`src/rtl/ex_branch_resolve.sv`:
```
// EX-stage branch resolution: evaluates beq/bne, trains fetch via registered EX_IF_* bus,
// and sequences IF/ID flushes on mispredict. Optional counters under EX_BRANCH_STATS_EN.
module ex_branch_resolve #(
  parameter int unsigned FLUSH_CYCLES = 2,
  parameter logic [31:0] NO_PRED      = 32'h0000_0001
) (
  input  logic        clk,
  input  logic        EX_rst_n,
  input  logic        EX_enable,
  input  logic        ID_EX_branch,
  input  logic        ID_EX_bne,
  input  logic [31:0] ID_EX_pc,
  input  logic [15:0] ID_EX_imm,
  input  logic [31:0] ID_EX_rs_data,
  input  logic [31:0] ID_EX_rt_data,
  input  logic [31:0] ID_EX_branch_target_predict,
  input  logic [1:0]  ID_EX_predictor,
  output logic        EX_IF_branch,
  output logic        EX_IF_zero,
  output logic [31:0] EX_IF_branch_target,
  output logic [31:0] EX_IF_branch_target_predict,
  output logic [31:0] EX_IF_pc,
  output logic        EX_IF_redirect,
  output logic [31:0] EX_IF_redirect_pc,
  output logic        EX_IF_flush,
  output logic        EX_ID_flush
`ifdef EX_BRANCH_STATS_EN
  ,
  output logic [15:0] EX_stat_branches,
  output logic [15:0] EX_stat_mispredicts
`endif
);

  typedef enum logic {IDLE, FLUSH} state_t;

  localparam logic [1:0] CNT_INIT = 2'(FLUSH_CYCLES - 1);

  state_t      state_q, state_d;
  logic [1:0]  cnt_q, cnt_d;
  logic [31:0] target;
  logic        taken, pt, br_v, mispredict;

  assign target     = ID_EX_pc + {{14{ID_EX_imm[15]}}, ID_EX_imm, 2'b00};
  assign taken      = (ID_EX_rs_data == ID_EX_rt_data) ^ ID_EX_bne;
  assign pt         = ID_EX_predictor[1] && (ID_EX_branch_target_predict != NO_PRED);
  // Branches seen during a flush are wrong-path and must not resolve or train.
  assign br_v       = ID_EX_branch && (state_q == IDLE);
  assign mispredict = br_v && (taken ? (!pt || (ID_EX_branch_target_predict != target)) : pt);

  always_comb begin
    state_d = state_q;
    cnt_d   = cnt_q;
    if (EX_enable) begin
      case (state_q)
        IDLE: if (mispredict) begin
          state_d = FLUSH;
          cnt_d   = CNT_INIT;
        end
        FLUSH: if (cnt_q == 2'd0) state_d = IDLE;
               else               cnt_d   = cnt_q - 2'd1;
        default: state_d = IDLE;
      endcase
    end
  end

  always_ff @(posedge clk or negedge EX_rst_n) begin
    if (!EX_rst_n) begin
      state_q <= IDLE;
      cnt_q   <= 2'd0;
    end else begin
      state_q <= state_d;
      cnt_q   <= cnt_d;
    end
  end

  assign EX_IF_flush = (state_q == FLUSH);
  assign EX_ID_flush = (state_q == FLUSH);

  always_ff @(posedge clk or negedge EX_rst_n) begin
    if (!EX_rst_n) begin
      EX_IF_branch                <= 1'b0;
      EX_IF_zero                  <= 1'b0;
      EX_IF_branch_target         <= 32'h0;
      EX_IF_branch_target_predict <= NO_PRED;
      EX_IF_pc                    <= 32'h0;
      EX_IF_redirect              <= 1'b0;
      EX_IF_redirect_pc           <= 32'h0;
    end else if (!EX_enable) begin
      // Stall: data holds, but pulses clear so the consumer sees each event once.
      EX_IF_branch   <= 1'b0;
      EX_IF_redirect <= 1'b0;
    end else begin
      EX_IF_branch                <= br_v;
      EX_IF_zero                  <= br_v && taken;
      EX_IF_branch_target         <= target;
      EX_IF_branch_target_predict <= br_v ? ID_EX_branch_target_predict : NO_PRED;
      EX_IF_pc                    <= ID_EX_pc;
      EX_IF_redirect              <= mispredict;
      EX_IF_redirect_pc           <= taken ? target : ID_EX_pc;
    end
  end

`ifdef EX_BRANCH_STATS_EN
  always_ff @(posedge clk or negedge EX_rst_n) begin
    if (!EX_rst_n) begin
      EX_stat_branches    <= 16'h0;
      EX_stat_mispredicts <= 16'h0;
    end else if (EX_enable) begin
      if (br_v && (EX_stat_branches != 16'hFFFF))
        EX_stat_branches <= EX_stat_branches + 16'd1;
      if (mispredict && (EX_stat_mispredicts != 16'hFFFF))
        EX_stat_mispredicts <= EX_stat_mispredicts + 16'd1;
    end
  end
`endif

endmodule

```
`config.mk`:
```
export PLATFORM = asap7
export DESIGN_NAME = ex_branch_resolve
export DESIGN_NICKNAME = d
export VERILOG_FILES = /design/src/rtl/ex_branch_resolve.sv
export SDC_FILE = /design/constraint.sdc
export NUM_CORES = 1
export LEC_CHECK = 0
export ABC_AREA = 1
export BUFFER_PORTS_ARGS = -buffer_cell BUFx2_ASAP7_75t_R
export CAP_MARGIN = 20
export CELL_PAD_IN_SITES_DETAIL_PLACEMENT = 0
export CELL_PAD_IN_SITES_GLOBAL_PLACEMENT = 1
export CORE_MARGIN = 2.5
export CORE_UTILIZATION = 40
export CORNER = BC
export CTS_BUF_LIST = BUFx2_ASAP7_75t_R
export DETAILED_ROUTE_END_ITERATION = 6
export GPL_TIMING_DRIVEN = 0
export PLACE_DENSITY = 0.86
export REMOVE_ABC_BUFFERS = 1
export SYNTH_ARGS = -nofsm -noshare
export SYNTH_HDL_FRONTEND = slang
export SYNTH_SLANG_ARGS = --single-unit
```
`constraint.sdc`:
```
# times in ps, capacitances in fF
create_clock -name clk -period 318 [get_ports clk]
set_clock_uncertainty 10 [all_clocks]
set_input_delay 15.9 -clock clk [delete_from_list [all_inputs] [get_ports clk]]
set_output_delay 15.9 -clock clk [all_outputs]
set_load 1 [all_outputs]
```
=== After elaboration in Yosys (flattened, before gate mapping) ===
Cells that the tools add are included.

* Bits of input ports: 151
* Word-level logic and storage cells: 37
* Register bits: 134

* Mux-type cells: 11
* Add/subtract/negate cells: 2
* Bitwise logic cells: 2
* Reduce and logical (&&, ||, !) cells: 8
* Equal/unequal tests: 5

{| class="wikitable"
|+ Operators with widths
! operator !! count
|-
| $mux 32 || 2
|-
| $add 32x32->32 || 1
|-
| $eq 32x32->1 || 1
|-
| $ne 32x1->1 const B || 1
|-
| $ne 32x32->1 || 1
|-
| $mux 1 || 5
|-
| $logic_and 1x1->1 || 4
|-
| $mux 2 || 2
|-
| $ne 2x2->1 const B || 2
|-
| $pmux 2 s2 || 1
|-
| $reduce_and 3->1 || 1
|-
| $logic_not 2->1 || 1
|-
| $pmux 1 s2 || 1
|-
| $sub 2x1->2 const B || 1
|-
| $logic_not 1->1 || 1
|-
| $logic_or 1x1->1 || 1
|-
| $not 1->1 || 1
|-
| $xor 1x1->1 || 1
|}

=== Longest topological paths before layout ===
Gate-level depths: netlist of the first run.

* Word-level depth: 8
* Mapped depth: 20
* Depth with buffers taken out: 19

=== Worst setup path before layout of the first run ===
OpenSTA, ideal clock, no wires.

* Path kind: input to register
* From: input ID_EX_imm[0]
* To: register cnt_q[0]
* Stages: 19
* Arrival: 296.2 ps
* Required time: 293.1 ps
* Path slack: -3.1 ps
* Cells stage by stage: AND2x2 FAx1 AOI21x1 OAI21x1 INVx1 NAND2x2 INVx1 OAI21x1 OAI21x1 AND2x2 OAI21x1 INVx1 OAI21x1 NOR2x1 NAND2x1 NOR2x1 AOI21x1 OAI21x1 NAND2x2

* Cells in the longest elaborated chain, start to end: 7

{| class="wikitable"
|+ Ends and longest elaborated chain
! what !! RTL line !! RTL
|-
| start: declaration || 13 || <nowiki>input logic [15:0] ID_EX_imm,</nowiki>
|-
| $add 32x32->32 || 43 || <nowiki>assign target = ID_EX_pc + {{14{ID_EX_imm[15]}}, ID_EX_imm, 2'b00};</nowiki>
|-
| $ne 32x32->1 || 48 || <nowiki>assign mispredict = br_v && (taken ? (!pt || (ID_EX_branch_target_predict != target)) : pt);</nowiki>
|-
| $logic_or 1x1->1 || 48 ||
|-
| $mux 1 || 48 ||
|-
| $logic_and 1x1->1 || 48 ||
|-
| $ne 2x2->1 (no source line) || n/a ||
|-
| $reduce_and 3->1 (no source line) || n/a ||
|-
| end signal: assignment || 72 || <nowiki>cnt_q <= cnt_d;</nowiki>
|-
| end: declaration || 39 || <nowiki>logic [1:0] cnt_q, cnt_d;</nowiki>
|}

No other way between the ends.
A chain may end at the register's enable or synchronous reset.

=== Final worst setup path of the first run ===
* From: input ID_EX_imm[15]
* To: register cnt_q[0]

Same word-level chain as after synthesis.

==> flow_metrics.py, run 1 <==
metrics = {
    "floorplanning": {
        "chipWidth_um": 25.57,
        "die_h_um": 25.57,
        "coreArea_um2": 415.5,
        "initial_core_util_pct": 40.73,
        "rows": 75,
        "die_area_um2": 653.8,
        "ios": 284,
    },
    "synthesis": {
        "synthFlopType": "DFFASRHQNx1",
        "synth_area_leaders": "DFFASRHQNx1 29%, NOR2x1 9.5%, NAND2x1 7.7%, INVx1 7.0%, AOI21x1 6.1%",
        "synth_cells": 1391,
        "synth_seq_cells": 130,
        "yosysTopAreaCell": "DFFASRHQNx1",
        "yosys_warnings": 1,
        "ys_seq_area_share_pct": 29.12,
        "async_reset_ff_share_pct": 100.0,
        "synth.avg_cell_area_um2": 0.1217,
        "synth_area_um2": 169.3,
        "synth_top_area_share_pct": 29.12,
        "ys_types": 35,
    },
    "global_route": {
        "grt_pass1_vias": 13662,
        "use_m4_pct": 4.793,
        "grt_overflow": 0,
        "top_usage_layer": "M2",
        "grtUsagem2_pct": 19.39,
        "use_m3_pct": 18.09,
        "grt_usage_pct": 9.246,
        "grt_pass1_wl_um": 7528,
        "grt_max_degree": 58,
    },
    "route": {
        "drt-wirelength-per-cell_um": 2.221,
        "wirelength_um": 5078,
        "drc": 0,
        "firstDrtPassIters": 4,
        "drt_iter0_markers": 198,
        "ant_nets": 0,
        "dr_total_vias": 14457,
        "viasPerCell": 6.324,
    },
    "layout": {
        "syn_to_final_growth_pct": 33.24,
        "final_cell_mix": "640 x BUFx2, 267 x INVx1, 184 x NOR2x1",
        "nNetsFinal": 2275,
        "fillers": 2156,
        "final_common_cell": "BUFx2",
        "final_layout_size_suffix_gt1_share_pct": 41.39,
        "fin_area_um2": 225.5,
        "fin_util_pct": 54.27,
        "antennaDiodeCount": 0,
    },
    "pwr": {
        "p_leak_uw": 0.1168,
        "power_density_nw_per_um2": 9325,
        "finalPower_uw": 2103,
        "peakVddDrop_mv": 3.096,
    },
    "clock_network": {
        "path_clk_slew_ps": 25,
        "cts_buffers": 17,
        "clock-root-buffer": "BUFx2",
        "clockBufferDepth": 2,
        "clkSinkCount": 130,
        "cts_tree": "done",
        "htree_levels": 4,
        "insertion_delay_ps": 64,
    },
    "job": {
        "cap_violations": 0,
    },
    "sta": {
        "grt_setup_unrepaired": "no",
        "clock.fmax_ghz": 3.219,
        "fin_crit_sh_pct": 97.70,
        "final-hold-violation-count": 0,
        "setup_viol": 0,
        "worst_slew_pin_slew_ps": 198.0,
        "min_period_ps": 310.7,
        "slew_headroom_pct": 38.13,
        "maxSlewViolCount": 0,
    },
    "setup_path": {
        "end_kind": "flip-flop",
        "critPathLaunchType": "input port",
        "cp_max_fo": 28,
        "criticalPathCategory": "in -> reg",
        "crit_arrival_ps": 348,
        "crit_required_ps": 356,
    },
    "status": {
        "outcome": "complete, no violations",
    },
    "placement": {
        "dp_hpwl_um": 3852,
        "gp_congestion": 0.5748,
        "dpl-instance-area_um2": 198.0,
        "io_buffer_count": 282,
    },
    "min_path": {
        "hold_path_class": "in -> reg",
    },
}
-- registers in the layout (all words and copies together) (netlist names) --
| register | flops |
|---|---|
| EX_IF_redirect | 1 |
| EX_IF_pc | 30 |
| EX_IF_branch_target_predict | 32 |
| cnt_q | 2 |
| EX_ID_flush | 1 |
| EX_IF_branch_target | 32 |
| EX_IF_zero | 1 |
| EX_IF_branch | 1 |
| EX_IF_redirect_pc | 30 |
-- where the power goes --
part           switching [uW]  internal (uW)
logic                     594            515
clock network             259           97.0
registers                44.4            593
-- repair_timing --
action,CTS,global route
endpoints found under the setup margin,2,2
gates resized for setup,1,1
hold buffers,325,18
gates cloned,0,0
pin swaps,0,1
setup buffers,0,1
endpoints found under the hold margin,240,31
-- critical path, stage by stage --
cell,delay (ps)
BUFx2,45
XOR2x2,50
INVx2,14
NOR2x1,18
NAND2x2,21
NOR2x2,14
NAND2x1,13
AOI21x1,16
INVx3,14
NAND3x2,10
AOI21x1,15
INVx2,7
OAI21x1,6
NOR2x1,9
NAND2x1,10
NOR2x1,12
AOI21x1,17
OAI21x1,13
NAND2x2,11
-- stage by stage --
step	cells	setup WS (ps)	hold WS, ps	TNS (ps)
2_1_floorplan	1471	-59.48	-19.89	-536.0
3_3_place_gp	1903	-347.7	22.93	-25280
3_5_place_dp	1910	-84.88	14.33	-984.3
4_1_cts	2267	1.954	0.002172	0
5_1_grt	2286	0.5642	0.4441	0
6_report	2286	7.304	7.784	0
-- worst paths after layout --
path	startpoint	end	slack (ps)	cells after the start
setup / recovery	ID_EX_imm[15]	cnt_q[0]	7	19
hold / removal	ID_EX_pc[27]	EX_IF_pc[27]	8	6
setup reg to reg	EX_ID_flush	cnt_q[0]	58	6
hold reg to reg	EX_IF_redirect_pc[30]	EX_IF_redirect_pc[30]	29	1
max in group asynchronous	EX_rst_n	EX_IF_branch_target_predict[0]	155	8
min in group asynchronous	EX_rst_n	EX_IF_redirect_pc[12]	13	7
-- layer usage --
metal	routed length, um	vias up
M7	0	-
M6	0	0
M5	252	0
M4	637	158
M3	2372	811
M2	1815	7813
M1	-	5675
-- Yosys cell counts (2+ instances only) --
library cell,count
AO221x1,2
BUFx3,8
AOI22x1,3
NOR2x1,184
AND2x2,15
XOR2x2,50
DFFASRHQNx1,130
OAI21x1,82
OA21x2,39
AO21x1,108
INVx1,269
INVx2,15
OAI22x1,2
AND3x1,4
OA211x2,6
NAND2x2,12
AO22x1,42
NOR2x2,16
OR3x1,2
NAND2x1,149
NAND3x1,35
BUFx2,39
XNOR2x2,58
AND2x4,2
NOR3x1,22
AOI21x1,88
-- cells by family (layout without fill, tap and decap cells) --
family	after synthesis	in the layout	share of synthesized area (%)
buf+inv	334	950	9.846
fa+ha+maj	2	2	0.1981
flops	130	130	29.12
xor+xnor	109	109	10.34
simple gates	442	442	26.45
compound gates	373	373	24.02
other cells	1	130	0.02584
-- cell type report --
cell class | instances | area, um^2 | area share, %
multi-input cells | 926 | 103.3 | 45.82
flip-flops and latches | 130 | 49.28 | 21.85
repair buffers | 633 | 47.75 | 21.17
inverters | 285 | 12.74 | 5.650
tie cells | 130 | 5.686 | 2.521
well taps | 150 | 4.374 | 1.939
clock buffers | 17 | 1.239 | 0.5495
clock inverters | 15 | 1.123 | 0.4978
Power figures use the tool's default switching activity.
==> run 2: changes to the inputs <==
- CORE_UTILIZATION: 40 -> 44
- HOLD_SLACK_MARGIN: not set -> 5.0
- PLACE_DENSITY: 0.86 -> 0.9
- clock period: 318 -> 300 ps (I/O delays scaled with it)
==> flow_metrics.py, run 2 (same netlist as run 1, synthesis figures left out) <==
metrics = {
    "layout": {
        "final_layout_size_suffix_gt1_share_pct": 42.30,
        "nNetsFinal": 2309,
        "syn_to_final_growth_pct": 34.60,
        "antennaDiodeCount": 0,
        "fillers": 1942,
        "reg_top3": "EX_IF_branch_target x32, EX_IF_branch_target_predict x32",
        "instances_no_fill": 2312,
        "multi_input_area_um2": 103.3,
        "fin_area_um2": 227.8,
        "final_cell_mix": "672 x BUFx2, 267 x INVx1, 184 x NOR2x1",
        "seqCellArea_um2": 49.28,
        "final_common_cell": "BUFx2",
    },
    "floorplanning": {
        "rows": 71,
        "die_h_um": 24.61,
        "chipWidth_um": 24.61,
        "coreArea_um2": 374.7,
        "die_area_um2": 605.8,
        "initial_core_util_pct": 45.17,
        "ios": 284,
    },
    "global_route": {
        "grt_pass1_wl_um": 7728,
        "grt_pass1_vias": 13883,
        "grt_max_degree": 58,
        "grt_usage_pct": 10.10,
        "grt_overflow": 0,
    },
    "sta": {
        "min_period_ps": 295.8,
        "worst_slew_pin_slew_ps": 199.4,
        "fin_crit_sh_pct": 98.59,
        "setup_viol": 0,
        "slew_headroom_pct": 37.67,
        "grt_setup_unrepaired": "no",
        "final-hold-violation-count": 0,
        "fin_hold_ws_ps": 12.03,
        "setup_tns_ps": 0,
        "maxSlewViolCount": 0,
        "clock.fmax_ghz": 3.381,
    },
    "pwr": {
        "comb_power_share_pct": 53.3,
        "clockPowerShare_pct": 16.5,
        "seq_power_share_pct": 30.2,
        "power.internal_uw": 1293,
        "power_density_nw_per_um2": 9837,
        "p_switching_uw": 947.8,
        "p_leak_uw": 0.1184,
        "peakVddDrop_mv": 2.951,
        "switching_share_pct": 42.29,
    },
    "route": {
        "wirelength_um": 5151,
        "firstDrtPassIters": 4,
        "viasPerCell": 6.418,
        "dr_total_vias": 14839,
        "ant_nets": 0,
        "drt_iter0_markers": 229,
        "drt-wirelength-per-cell_um": 2.228,
        "drc": 0,
    },
    "setup_path": {
        "crit_required_ps": 337,
        "end_kind": "flip-flop",
        "rrSetupSlack_ps": 40,
        "critPathSlowestCell": "XOR2x2",
        "max_stage_delay_ps": 31,
        "crit_family": "simple AND/OR/NAND/NOR gates",
        "path_cells": "BUFx2, BUFx2, BUFx2, BUFx2, XOR2x2, NAND2x1, NOR2x1, NAND2x2, NAND2x1, NAND2x1, NAND2x1, XOR2x2, NOR2x1, OAI21x1, NOR2x1, NAND2x1, NOR3x1, AOI21x1, OAI21x1, NAND2x2",
        "crit_arrival_ps": 332,
        "critPathLaunchType": "input port",
        "criticalPathCategory": "in -> reg",
        "cpMostUsedCell": "NAND2x1",
        "critPathBufInv": 4,
        "cp_max_fo": 5,
    },
    "min_path": {
        "hold_path_class": "in -> reg",
    },
    "placement": {
        "dp.cells": 1902,
        "dpl-instance-area_um2": 197.8,
        "gp_congestion": 0.5672,
        "dp_hpwl_um": 3772,
        "io_buffer_count": 282,
    },
    "clock_network": {
        "clock-root-buffer": "BUFx2",
        "path_clk_slew_ps": 27,
        "cts_buffers": 17,
        "clockBufferDepth": 2,
        "insertion_delay_ps": 63,
        "htree_levels": 4,
        "cts_tree": "done",
        "clkSinkCount": 130,
    },
    "status": {
        "outcome": "complete, no violations",
    },
    "job": {
        "cap_violations": 0,
    },
}
-- run 2: cell types whose count changed in the layout (fill, tap and decap cells not counted) --
cell / before / now
BUFx2: 640 / 672
BUFx3: 3 / 7
BUFx6f: 0 / 1
INVx2: 23 / 24
INVx4: 4 / 0
-- run 2: power groups by stage --
stage | clock network (uW) | logic, uW | registers, uW
final | 370 | 1190 | 676
after global routing | 396 | 1250 | 680
after CTS | 373 | 1180 | 675
after detailed placement | 0 | 1040 | 690
after global placement | 0 | 1040 | 692
after floorplan | 0 | 738 | 685
-- run 2: worst min-delay path: cells and delay by family --
family | cells | cell delay (ps)
xor+xnor | 2 | 40
buf+inv | 2 | 24
compound gates | 1 | 13
simple gates | 1 | 8
-- run 2: worst paths after layout --
path                                       start                              end  cells after the start
max                                  ID_EX_pc[6]                         cnt_q[0]                     20
min                                 ID_EX_imm[3]           EX_IF_branch_target[5]                      6
max reg2reg                          EX_ID_flush                         cnt_q[0]                      6
max in group asynchronous               EX_rst_n   EX_IF_branch_target_predict[0]                      8
min reg2reg                EX_IF_redirect_pc[28]            EX_IF_redirect_pc[28]                      1
min in group asynchronous               EX_rst_n  EX_IF_branch_target_predict[18]                      8
-- run 2: metrics by stage --
step                setup WS, ps  total power (uW)  util (%)
finish                     4.245              2241     60.80
global route              0.4441              2329     60.80
CTS                        4.994              2232     60.57
detailed placement        -75.63              1735     52.77
global placement          -360.9              1733     52.21
floorplan                 -76.58              1423         -
-- run 2: timing repair --
item	CTS	global route
hold buffers	368	5
setup endpoints to repair	2	4
setup buffers	1	4
pin swaps	1	4
endpoints found under the hold margin	251	7
resized for setup	1	2
-- run 2: area by class of cell --
type	instances	area share (%)
clock buffer	20	0.6400
clock inverter	12	0.3648
inverter	285	5.593
multi-input combinational	926	45.35
sequential	130	21.63
tap	142	1.817
tie	130	2.496
timing repair buffer	667	22.10
-- run 2: routing by layer --
metal  track usage [%]  routed length, um  vias up
M1                   -                  -     5742
M3               20.37               2477      981
M6                   0                  0        2
M5               3.421                246        2
M7                   0                  0        -
M4               4.482                646      173
M2               20.99               1781     7939
